[src/rtl/adc_serial_tx_if.sv]
// adc_serial_tx_if: parallel sample handshake between a producer and adc_serial_tx.
//
// Signals:
//   sample_data   parallel sample, WIDTH bits
//   sample_valid  producer has a sample on sample_data
//   sample_ready  serializer can accept a sample this cycle
//
// Modports:
//   master  producer side (drives data/valid, observes ready)
//   slave   serializer side (observes data/valid, drives ready)

interface adc_serial_tx_if #(
    parameter int unsigned WIDTH = 12
) ();

    logic [WIDTH-1:0] sample_data;
    logic             sample_valid;
    logic             sample_ready;

    modport master (
        output sample_data,
        output sample_valid,
        input  sample_ready
    );

    modport slave (
        input  sample_data,
        input  sample_valid,
        output sample_ready
    );

endinterface

[src/rtl/adc_serial_tx.sv]
// adc_serial_tx: ADC-side model of the digitizer's single-lane serial data link.
//
// Takes parallel samples through a valid/ready handshake and shifts them out one
// bit per adc_fast_clk edge, MSB first, with adc_frame high for the first half of
// each word. If no sample is available at a word boundary a fill word is sent and
// underrun_cnt (saturating) is incremented.
//
// Ports:
//   adc_fast_clk  bit clock, one serial bit per rising edge
//   reset         asynchronous, active-high
//   enable        level; start or continue streaming (sampled at word boundaries)
//   sample_if     slave modport: sample_data / sample_valid in, sample_ready out
//   adc_data_p    serial data, MSB first (0 while idle)
//   adc_frame     high for the first WIDTH/2 bits of each word
//   word_start    one-cycle pulse while the MSB of a word is on adc_data_p
//   underrun_cnt  saturating count of fill words sent
//
// Configuration macro:
//   ADC_TX_TEST_PATTERN_EN  defined: fill word is a WIDTH-bit ramp counter that
//                           advances after each fill load.
//                           undefined: fill word is constant zero.

module adc_serial_tx #(
    parameter int unsigned WIDTH = 12
) (
    input  logic                  adc_fast_clk,
    input  logic                  reset,
    input  logic                  enable,
    adc_serial_tx_if.slave        sample_if,
    output logic                  adc_data_p,
    output logic                  adc_frame,
    output logic                  word_start,
    output logic [7:0]            underrun_cnt
);

    localparam int unsigned CntW = $clog2(WIDTH);
    localparam logic [CntW-1:0] LastBit = CntW'(WIDTH - 1);
    localparam logic [CntW-1:0] HalfBit = CntW'(WIDTH / 2);

    if (WIDTH < 4 || (WIDTH % 2) != 0) begin : g_bad_width
        $error("adc_serial_tx: WIDTH must be even and at least 4");
    end

    typedef enum logic {StIdle, StRun} state_e;

    state_e           state_q, state_d;
    logic [WIDTH-1:0] shreg_q, shreg_d;
    logic [CntW-1:0]  bit_cnt_q, bit_cnt_d;
    logic [WIDTH-1:0] hold_q, hold_d;
    logic             hold_full_q, hold_full_d;
    logic [7:0]       underrun_q, underrun_d;

    logic             last_bit;
    logic             load;
    logic             accept;
    logic             fill_used;
    logic [WIDTH-1:0] fill_word;

    // Handshake: ready only reflects the holding register, never sample_valid.
    assign sample_if.sample_ready = ~hold_full_q;
    assign accept    = sample_if.sample_valid & ~hold_full_q;

    assign last_bit  = (state_q == StRun) && (bit_cnt_q == LastBit);
    // Word boundary where a new word is loaded; with enable low at the last bit
    // the current word finishes and we drop to idle instead.
    assign load      = enable && ((state_q == StIdle) || last_bit);
    assign fill_used = load && !hold_full_q && !sample_if.sample_valid;

`ifdef ADC_TX_TEST_PATTERN_EN
    logic [WIDTH-1:0] ramp_q, ramp_d;

    always_comb begin
        ramp_d = ramp_q;
        if (fill_used) begin
            ramp_d = ramp_q + WIDTH'(1);
        end
    end

    always_ff @(posedge adc_fast_clk or posedge reset) begin
        if (reset) begin
            ramp_q <= '0;
        end else begin
            ramp_q <= ramp_d;
        end
    end

    assign fill_word = ramp_q;
`else
    assign fill_word = '0;
`endif

    // FSM: state register
    always_ff @(posedge adc_fast_clk or posedge reset) begin
        if (reset) begin
            state_q <= StIdle;
        end else begin
            state_q <= state_d;
        end
    end

    // FSM: next state
    always_comb begin
        state_d = state_q;
        unique case (state_q)
            StIdle: if (enable)              state_d = StRun;
            StRun:  if (last_bit && !enable) state_d = StIdle;
        endcase
    end

    // FSM: outputs, decoded from registers only
    always_comb begin
        adc_data_p = 1'b0;
        adc_frame  = 1'b0;
        word_start = 1'b0;
        if (state_q == StRun) begin
            adc_data_p = shreg_q[WIDTH-1];
            adc_frame  = bit_cnt_q < HalfBit;
            word_start = bit_cnt_q == '0;
        end
    end

    // Datapath next state
    always_comb begin
        shreg_d     = shreg_q;
        bit_cnt_d   = bit_cnt_q;
        hold_d      = hold_q;
        hold_full_d = hold_full_q;
        underrun_d  = underrun_q;

        if (load) begin
            bit_cnt_d = '0;
            if (hold_full_q) begin
                shreg_d     = hold_q;
                hold_full_d = 1'b0;
            end else if (sample_if.sample_valid) begin
                // Bypass: accepted straight into the shifter, hold stays empty.
                shreg_d = sample_if.sample_data;
            end else begin
                shreg_d = fill_word;
                if (underrun_q != 8'hFF) begin
                    underrun_d = underrun_q + 8'd1;
                end
            end
        end else begin
            if (state_q == StRun) begin
                shreg_d   = {shreg_q[WIDTH-2:0], 1'b0};
                // Stop edge wraps the counter so idle decodes cleanly.
                bit_cnt_d = last_bit ? '0 : bit_cnt_q + CntW'(1);
            end
            if (accept) begin
                hold_d      = sample_if.sample_data;
                hold_full_d = 1'b1;
            end
        end
    end

    always_ff @(posedge adc_fast_clk or posedge reset) begin
        if (reset) begin
            shreg_q     <= '0;
            bit_cnt_q   <= '0;
            hold_q      <= '0;
            hold_full_q <= 1'b0;
            underrun_q  <= '0;
        end else begin
            shreg_q     <= shreg_d;
            bit_cnt_q   <= bit_cnt_d;
            hold_q      <= hold_d;
            hold_full_q <= hold_full_d;
            underrun_q  <= underrun_d;
        end
    end

    assign underrun_cnt = underrun_q;

endmodule

[src/flat_wrapper.sv]
// flat-port wrapper written by rule: the top's interface ports become plain ports
module adc_serial_tx_flat 
#(
    parameter int unsigned WIDTH = 12
)
  (adc_fast_clk, reset, enable, adc_data_p, adc_frame, word_start, underrun_cnt, sample_if_sample_data, sample_if_sample_valid, sample_if_sample_ready);
  adc_serial_tx_if #(.WIDTH(WIDTH)) sample_if_i ();
  input  logic adc_fast_clk;
  input  logic reset;
  input  logic enable;
  output logic adc_data_p;
  output logic adc_frame;
  output logic word_start;
  output logic [7:0] underrun_cnt;
  input wire logic [$bits(sample_if_i.sample_data)-1:0] sample_if_sample_data;
  input wire logic [$bits(sample_if_i.sample_valid)-1:0] sample_if_sample_valid;
  output wire logic [$bits(sample_if_i.sample_ready)-1:0] sample_if_sample_ready;
  assign sample_if_i.sample_data = sample_if_sample_data;
  assign sample_if_i.sample_valid = sample_if_sample_valid;
  assign sample_if_sample_ready = sample_if_i.sample_ready;
  adc_serial_tx #(.WIDTH(WIDTH)) u_core (.adc_fast_clk(adc_fast_clk), .reset(reset), .enable(enable), .sample_if(sample_if_i), .adc_data_p(adc_data_p), .adc_frame(adc_frame), .word_start(word_start), .underrun_cnt(underrun_cnt));
endmodule
[config.mk]
export PLATFORM = asap7
export DESIGN_NAME = adc_serial_tx_flat
export DESIGN_NICKNAME = d
export VERILOG_FILES = /design/src/rtl/adc_serial_tx_if.sv /design/src/rtl/adc_serial_tx.sv /design/src/flat_wrapper.sv
export SDC_FILE = /design/constraint.sdc
export NUM_CORES = 1
export LEC_CHECK = 0
export BUFFER_PORTS_ARGS = -buffer_cell BUFx2_ASAP7_75t_R
export CAP_MARGIN = 15
export CORE_ASPECT_RATIO = 0.5
export CORE_MARGIN = 0.75
export CORE_UTILIZATION = 35
export CORNER = TC
export CTS_BUF_LIST = BUFx8_ASAP7_75t_R
export DETAILED_ROUTE_END_ITERATION = 8
export MAX_ROUTING_LAYER = M5
export PLACE_DENSITY = 0.55
export SETUP_SLACK_MARGIN = 20.0
export SYNTH_ARGS = -nofsm -noshare
export SYNTH_HDL_FRONTEND = slang
export SYNTH_SLANG_ARGS = --single-unit
export TNS_END_PERCENT = 10
[constraint.sdc]
# times in ps, capacitances in fF
create_clock -name adc_fast_clk -period 310 [get_ports adc_fast_clk]
set_input_delay 31 -clock adc_fast_clk [delete_from_list [all_inputs] [get_ports adc_fast_clk]]
set_output_delay 31 -clock adc_fast_clk [all_outputs]
set_load 5 [all_outputs]
==> flow_summary.ini, run 1 <==
[setup_path]
critical_path_depth = 5
critPathTopFamily = simple AND/OR/NAND/NOR gates
endpoint_kind = flop
slowest_delay_ps = 78
required_ps = 340
critPathLaunchType = flop
slowest_stage = DFFASRHQNx1
critPathMaxFanout = 6
rrSetupSlack_ps = 33
cp.arrival_ps = 307
cp.buffers_inverters = 0
worst_r2r_path_depth = 5
crit_type = flop to flop
cp_cell_sequence = NOR2x1 -> AO31x2 -> AND5x2 -> AND3x2 -> XNOR2x1

[clocking]
clock_latency_ps = 48
cts.sinks = 38
cts_resized = 0
htreeDepth = 2
cts.path.max_buffers = 2
cts_root_buffer = BUFx8
cts_made_buffers = 5
holdBufCountCts = 0
clkTransAtPathRegs_ps = 16
cts_tree = done

[yosys]
synth_top_area_frac = 0.492
synth_compound_area_frac = 0.226
netlist_top_cells_count = DFFASRHQNx1 (38), INVx1 (28), NAND2x1 (16)
seq_area_frac_synth = 0.492
synth.area.top_cells = DFFASRHQNx1 (49%), AOI221x1 (7.7%), OA21x2 (5.2%)
postSynthCellCount = 190
synth_cell_type_count = 27
avgSynthCellArea_um2 = 0.154
post-synth-top-count-cell = DFFASRHQNx1
synth_area_um2 = 29.3
synthArstFlopShare = 1.00
synthSimpleGateAreaFrac = 0.183
synth_comb_area_leader = compound AO/OA/AOI/OAI gates
yosysWarnings = 1
synth_ff_type = DFFASRHQNx1
ys_ff_latch = 38
synth_largest_area_cell = DFFASRHQNx1
synth_fa_ha_area_frac = 0
synth_xor_area_frac = 0.0229

[timing]
final-setup-viol-count = 0
slew_headroom = 0.623
rsz0062_at_grt = no
post-route-period-util = 0.895
slew_viol_final = 0
finalHoldViolCount = 0
fin_crit_ps = 277
max_slew.worst_pin.slew_ps = 121
max_freq_mhz = 3610
hold_ws_ps = 6.36
fin_worst_skew_ps = 2.31
tns_ps = 0

[grt]
grt_pass1_wl_um = 858
grt_pass1_vias = 1880
grt-ovfl-total = 0
grt_start_max_net_pins = 39
grt_use_total = 0.0788

[route]
routed_via_density = 6.50
postRouteAntennaNets = 0
drtIter0Drc = 35
remaining_drc_errors = 0
wl_per_cell_um = 1.70
dr.pass1.iters = 3
vias = 1996
finalWirelength_um = 523

[layout]
drive_gt1_frac = 0.318
syn2layout_area_growth_pct = 21.1
fillCellCount = 423
layout.nets = 276
antenna_cells = 0
fin_area_um2 = 35.4
utilization = 0.442

[placed_design]
gp_congestion = 0.553
placed_area_um2 = 34.1
post-dp-hpwl_um = 359
portBuffers = 27

[pwr]
ir_drop_mv = 4.58
powerDensity_mw_per_mm2 = 16500
leakagePower_nw = 25.6

[run_status]
outcome = completed

[die]
rows = 23
ioPinCount = 28
initial_core_util = 0.365
core_area_um2 = 80.1
dieArea_um2 = 115
fp.dieW_um = 14.4
die_height_um = 7.97

[flow_run]
drv_cap = 0

[worst_hold_path]
worstHoldPathType = input pin to flop
hold_depth = 2
## cell usage in the layout, fill, tap and decap left out, drive strengths merged
cell type,count
AND2,4
AND3,16
AND5,3
AO21,4
AO31,1
AOI21,3
AOI22,1
AOI221,11
BUF,45
DFFASRHQN,38
INV,30
NAND2,16
NOR2,9
OA21,15
OA211,12
OAI21,3
OR3,3
OR4,3
OR5,2
TIEHI,38
XNOR2,4
## metrics by stage
stage,setup slack (ps),power (mW),std cells
after global placement,35.7,0.467,297
after floorplan,32.4,0.434,227
after detailed placement,33.2,0.470,297
after global routing,22.9,0.610,307
after CTS,29.3,0.588,305
final,32.6,0.586,307
## cell families (layout without fill, tap and decap cells)
logic type / Yosys count / after routing
AO/OA/AOI/OAI: 50 / 50
XOR/XNOR: 4 / 4
buffers and inverters: 41 / 75
flip-flops: 38 / 38
other: 1 / 38
AND/OR/NAND/NOR: 56 / 56
## timing repair
item                                   4_1_cts  5_1_grt
setup endpoints to repair                    0        1
endpoints found under the hold margin        0        0
setup buffers                                0        2
## final cells by class
class / count / area (um^2) / area share
Multi-Input combinational cell: 110 / 12.6 / 0.356
Inverter: 28 / 1.22 / 0.0346
Clock inverter: 2 / 0.102 / 0.00288
Timing Repair Buffer: 39 / 3.02 / 0.0852
Sequential cell: 38 / 14.4 / 0.407
Clock buffer: 6 / 1.05 / 0.0296
Tap cell: 46 / 1.34 / 0.0379
Tie cell: 38 / 1.66 / 0.0469
## metal layers
metal  wire, um  global-route usage  part of all wire
M2          235               0.138              0.45
M3          234               0.112              0.45
M4           31              0.0219             0.059
M5           21              0.0249             0.040
M6            0                   -                 0
M7            0                   -                 0
## flip-flops by register name, indices dropped and copies added, names as in the netlist
register             flops
u_core.bit_cnt_q         4
u_core.hold_full_q       1
u_core.hold_q           12
u_core.underrun_cnt      8
u_core.shreg_q          12
u_core.state_q           1
## power breakdown
| group | switching, mW | internal, mW |
|---|---|---|
| clock network | 0.0511 | 0.0671 |
| logic | 0.107 | 0.104 |
| registers | 0.0453 | 0.212 |
## path summary, 6_finish.rpt
path,startpoint,endpoint
max in group asynchronous,reset,u_core.hold_q[5]
worst min register to register,u_core.underrun_cnt[7],u_core.underrun_cnt[7]
worst max register to register,u_core.bit_cnt_q[1],u_core.underrun_cnt[3]
worst min-delay path,sample_if_sample_data[10],u_core.hold_q[10]
worst max-delay path,u_core.bit_cnt_q[1],u_core.underrun_cnt[3]
min in group asynchronous,reset,u_core.underrun_cnt[0]
Note: power is estimated with default switching activity, not from simulation.
==> run 2: changes to the inputs <==
--- a/config.mk
+++ b/config.mk
@@ -5,16 +5,16 @@
 export SDC_FILE = /design/constraint.sdc
 export NUM_CORES = 1
 export LEC_CHECK = 0
-export BUFFER_PORTS_ARGS = -buffer_cell BUFx2_ASAP7_75t_R
 export CAP_MARGIN = 15
 export CORE_ASPECT_RATIO = 0.5
 export CORE_MARGIN = 0.75
 export CORE_UTILIZATION = 35
 export CORNER = TC
-export CTS_BUF_LIST = BUFx8_ASAP7_75t_R
+export CTS_BUF_LIST = BUFx4_ASAP7_75t_R BUFx8_ASAP7_75t_R
 export DETAILED_ROUTE_END_ITERATION = 8
+export DONT_BUFFER_PORTS = 1
 export MAX_ROUTING_LAYER = M5
-export PLACE_DENSITY = 0.55
+export PLACE_DENSITY = 0.52
 export SETUP_SLACK_MARGIN = 20.0
 export SYNTH_ARGS = -nofsm -noshare
 export SYNTH_HDL_FRONTEND = slang
==> run 2 against run 1 <==
  * Via count stayed put
  * Largest power group unchanged
  * Core utilization is 0.60 points lower
  * Largest cell class unchanged
  * Clock power fell by 21%
  * Clock skew increased by 0.49 ps
  * Sequential power fell by 2%
  * Fmax decreased by 1.1%
  * Critical path depth unchanged
==> flow_summary.ini, run 2 (synthesis results as in run 1) <==
[route]
wl_m3_um = 249
wl_m2_um = 238
dr.pass1.iters = 3
wl_per_cell_um = 1.80
remaining_drc_errors = 0
wl_m4_um = 36
drtIter0Drc = 50
routed_via_density = 6.54
postRouteAntennaNets = 0
vias = 1996
finalWirelength_um = 549

[layout]
antenna_cells = 0
utilization = 0.436
multi_input_area_um2 = 12.6
drive_gt1_frac = 0.317
regArea_um2 = 14.4
mostFrequentLayoutCells = DFFASRHQNx1 (38), TIEHIx1 (38), INVx1 (28), BUFx2 (26), NAND2x1 (16)
fillCellCount = 420
layout.nets = 274
syn2layout_area_growth_pct = 19.4

[clocking]
clkTransAtPathRegs_ps = 22
cts.path.max_buffers = 2
clock_latency_ps = 56
cts_root_buffer = BUFx4
cts_tree = done
cts_resized = 0
cts.sinks = 38
htreeDepth = 2
cts_made_buffers = 5

[grt]
grt_use_total = 0.0820
grt_start_max_net_pins = 39
grt_pass1_vias = 1929
grt-ovfl-total = 0
grt_pass1_wl_um = 898

[timing]
tns_ps = 0
rsz0062_at_grt = no
slew_headroom = 0.614
slew_viol_final = 0
setup_ws_ps = 29.5
max_freq_mhz = 3560
final-setup-viol-count = 0
fin_crit_ps = 281
fin_worst_skew_ps = 2.80
finalHoldViolCount = 0
hold_ws_ps = 4.04
post-route-period-util = 0.905
max_slew.worst_pin.slew_ps = 123

[pwr]
power_mw = 0.575
ir_drop_mv = 4.15
p_sw_frac = 0.358
seqPwrFrac = 0.440
p_switching_mw = 0.206
pwr-share-clk = 0.162
leakagePower_nw = 24.3
p_int_mw = 0.369
p_comb_frac = 0.397
powerDensity_mw_per_mm2 = 16500

[setup_path]
slowest_stage = DFFASRHQNx1
crit_type = flop to flop
rrSetupSlack_ps = 29
critPathLaunchType = flop
required_ps = 350
critPathMaxFanout = 6
endpoint_kind = flop
cp.arrival_ps = 321
cp_cell_sequence = OR5x1 -> OR4x1 -> AND5x2 -> AND2x4 -> XNOR2x1
worst_r2r_path_depth = 5
crit-reg2reg-launch = u_core.underrun_cnt[2]
slowest_delay_ps = 75
r2r-end = u_core.underrun_cnt[2]

[die]
die_height_um = 7.97
core_area_um2 = 80.1
dieArea_um2 = 115
initial_core_util = 0.365
ioPinCount = 28
fp.dieW_um = 14.4
rows = 23

[run_status]
outcome = completed

[worst_hold_path]
hp-start = enable
min_to = u_core.bit_cnt_q[1]
worstHoldPathType = input pin to flop
hold_depth = 3

[placed_design]
post-dp-hpwl_um = 352
gp_congestion = 0.580
portBuffers = 0
place_ws_ps = 24.8

[flow_run]
drv_cap = 0
-- run 2: what timing repair did --
| item | CTS | global route |
|---|---|---|
| hold buffers | 26 | 0 |
| setup endpoints to repair | 0 | 1 |
| hold endpoints to repair | 54 | 0 |
| setup buffers | 0 | 1 |
-- run 2: power groups by stage --
stage               Combinational [mW]  Clock, mW  Sequential, mW
CTS                              0.228     0.0953           0.254
finish                           0.229     0.0933           0.253
global route                     0.242     0.0999           0.258
detailed placement               0.199          0           0.258
floorplan                        0.179          0           0.255
global placement                 0.197          0           0.257
-- run 2: routing by layer --
layer  part of all wire  up-vias  GRT usage
M7                    0        -          -
M6                    0        0          -
M5                0.044        0     0.0241
M4                0.066       25     0.0219
M3                 0.45       70      0.118
M2                 0.43     1152      0.145
M1                    -      749          -
-- run 2: cell type report --
type / count / area share
tie cells: 38 / 0.0476
repair buffers: 37 / 0.0818
well taps: 46 / 0.0384
flip-flops and latches: 38 / 0.412
clock inverters: 2 / 0.00417
clock buffers: 6 / 0.0196
multi-input cells: 110 / 0.361
inverters: 28 / 0.0350
-- run 2: how the worst max path moves through the flow --
stage	from	endpoint	slack (ps)	cells after the start
3_5_place_dp	u_core.underrun_cnt[2]	u_core.underrun_cnt[2]	25	5
3_3_place_gp	u_core.underrun_cnt[2]	u_core.underrun_cnt[2]	27	5
6_report	u_core.underrun_cnt[2]	u_core.underrun_cnt[2]	29	5
2_1_floorplan	u_core.underrun_cnt[3]	u_core.underrun_cnt[3]	32	5
5_1_grt	u_core.underrun_cnt[2]	u_core.underrun_cnt[2]	21	5
4_1_cts	u_core.state_q	word_start	27	3
-- run 2: through the flow --
stage                     cells  cell area, um^2
after floorplan             227             30.9
after detailed placement    270             32.1
after global placement      270             32.1
after CTS                   304             34.9
final                       305             34.9
after global routing        305             34.9
-- run 2: worst max-delay path, delay by kind of cell, from the launching register on --
family | cells | cell delay, ps
simple gates | 4 | 176
xor+xnor | 1 | 11
flops | 1 | 75
==> run 3: changes to the inputs <==
--- a/config.mk
+++ b/config.mk
@@ -7,14 +7,15 @@
 export LEC_CHECK = 0
 export CAP_MARGIN = 15
 export CORE_ASPECT_RATIO = 0.5
-export CORE_MARGIN = 0.75
+export CORE_MARGIN = 2.5
 export CORE_UTILIZATION = 35
 export CORNER = TC
 export CTS_BUF_LIST = BUFx4_ASAP7_75t_R BUFx8_ASAP7_75t_R
 export DETAILED_ROUTE_END_ITERATION = 8
 export DONT_BUFFER_PORTS = 1
+export GPL_TIMING_DRIVEN = 0
 export MAX_ROUTING_LAYER = M5
-export PLACE_DENSITY = 0.52
+export PLACE_DENSITY = 0.54
 export SETUP_SLACK_MARGIN = 20.0
 export SYNTH_ARGS = -nofsm -noshare
 export SYNTH_HDL_FRONTEND = slang
==> run 3 against run 2 <==
  * Clock power up 2%
  * Sequential share of layout area fell by 0.83 points
  * Count of clock-buffer cells in the layout is 1 higher
  * Die area rose by 79%
  * Total power fell by 2.3%
  * Wire length is 14% higher
  * Global-route usage fell by 3.3 points
  * Sequential power about the same
==> flow_summary.ini, run 3 (synthesis results as in run 1) <==
[timing]
fin_crit_ps = 287
tns_ps = 0
max_slew.worst_pin.slew_ps = 130
rsz0062_at_grt = yes
slew_headroom = 0.594
slew_viol_final = 0
hold_ws_ps = 1.18
post-route-period-util = 0.925
finalHoldViolCount = 0
final-setup-viol-count = 0
max_freq_mhz = 3490
fin_worst_skew_ps = 3.82

[setup_path]
cp.arrival_ps = 327
slowest_stage = DFFASRHQNx1
rrSetupSlack_ps = 23
cp_cell_sequence = NOR2x1 -> AO31x2 -> AO21x1 -> BUFx3 -> BUFx2 -> NAND2x1 -> OA21x2
critPathLaunchType = flop
crit_type = flop to flop
critPathMaxFanout = 10
required_ps = 350
endpoint_kind = flop
slowest_delay_ps = 80

[pwr]
leakagePower_nw = 25.3
ir_drop_mv = 4.38
powerDensity_mw_per_mm2 = 15800

[die]
core_area_um2 = 79.8
fp.dieW_um = 17.9
ioPinCount = 28
initial_core_util = 0.367
dieArea_um2 = 206
rows = 23
die_height_um = 11.5

[route]
postRouteAntennaNets = 0
routed_via_density = 6.57
vias = 2049
wl_per_cell_um = 2.01
finalWirelength_um = 628
dr.pass1.iters = 2
remaining_drc_errors = 0
drtIter0Drc = 39

[layout]
syn2layout_area_growth_pct = 21.9
drive_gt1_frac = 0.335
fin_area_um2 = 35.7
instances_no_fill = 312
multi_input_area_um2 = 12.6
regArea_um2 = 14.4
utilization = 0.447
fillCellCount = 405
mostFrequentLayoutCells = DFFASRHQNx1 (38), TIEHIx1 (38), BUFx2 (36), INVx1 (28), NAND2x1 (16)
antenna_cells = 0
layout.nets = 281

[placed_design]
portBuffers = 0
gp_congestion = 0.549
placed_area_um2 = 32.6
place_inst = 275
post-dp-hpwl_um = 441

[grt]
grt_use_total = 0.0488
grt-ovfl-total = 0
busiest_layer = M2
grt_util_m3 = 0.0711
grt_start_max_net_pins = 16
globalRoutem2Util = 0.0804
grt_pass1_vias = 1870
use_m4 = 0.0170
grt_pass1_wl_um = 981

[worst_hold_path]
worstHoldPathType = input pin to async pin

[clocking]
htreeDepth = 2
clkTransAtPathRegs_ps = 22
cts.path.max_buffers = 2
cts_tree = done
clock_latency_ps = 56
cts_root_buffer = BUFx4
cts_made_buffers = 5
cts.sinks = 38

[run_status]
outcome = completed

[flow_run]
drv_cap = 0
run 3: cell types whose count changed in the layout (fill, tap and decap cells not counted), sizes merged:
cell  before  now
BUF       43   51
INV       30   29
run 3: worst paths after layout:
check,start,endpoint,depth (start not counted)
min reg2reg,u_core.underrun_cnt[7],u_core.underrun_cnt[7],1
max reg2reg,u_core.bit_cnt_q[0],u_core.hold_q[2],7
max in group asynchronous,reset,u_core.hold_q[3],3
min,reset,u_core.underrun_cnt[0],2
min in group adc_fast_clk,sample_if_sample_data[8],u_core.shreg_q[8],4
max,u_core.bit_cnt_q[0],u_core.hold_q[2],7
run 3: per-stage QoR:
stage,total power [mW],worst slack (ps)
after floorplan,0.434,32.4
final,0.562,23.1
after detailed placement,0.459,11.9
after global placement,0.455,14.9
after global routing,0.582,16.5
after CTS,0.561,20.0
run 3: critical path: cells and delay by family (launching register included):
kind / cells / cell delay [ps]
AOI/OAI and AO/OA: 3 / 79
buffers and inverters: 2 / 66
DFF: 1 / 80
and+or+nand+nor: 2 / 44
run 3: what timing repair did:
item	CTS	global route
endpoints found under the setup margin	14	13
gates resized for setup	1	1
endpoints found under the hold margin	24	0
setup buffers	1	3
hold buffers	25	0
pin swaps	1	0
run 3: cell type report:
type / count / area share
Sequential cell: 38 / 0.404
Multi-Input combinational cell: 110 / 0.354
Timing Repair Buffer: 31 / 0.0707
Tie cell: 38 / 0.0466
Tap cell: 46 / 0.0376
Inverter: 28 / 0.0343
Buffer: 13 / 0.0290
Clock buffer: 7 / 0.0221
Clock inverter: 1 / 0.00164
run 3: metal layers:
metal  wire length, um  part of all wire
M7                   0                 0
M6                   0                 0
M3                 289              0.46
M5                  33             0.053
M2                 250              0.40
M4                  54             0.086
run 3: where the power goes:
group,total [mW],internal [mW],switching (mW)
Clock,0.0950,0.0464,0.0486
Combinational,0.211,0.101,0.110
Sequential,0.255,0.211,0.0449
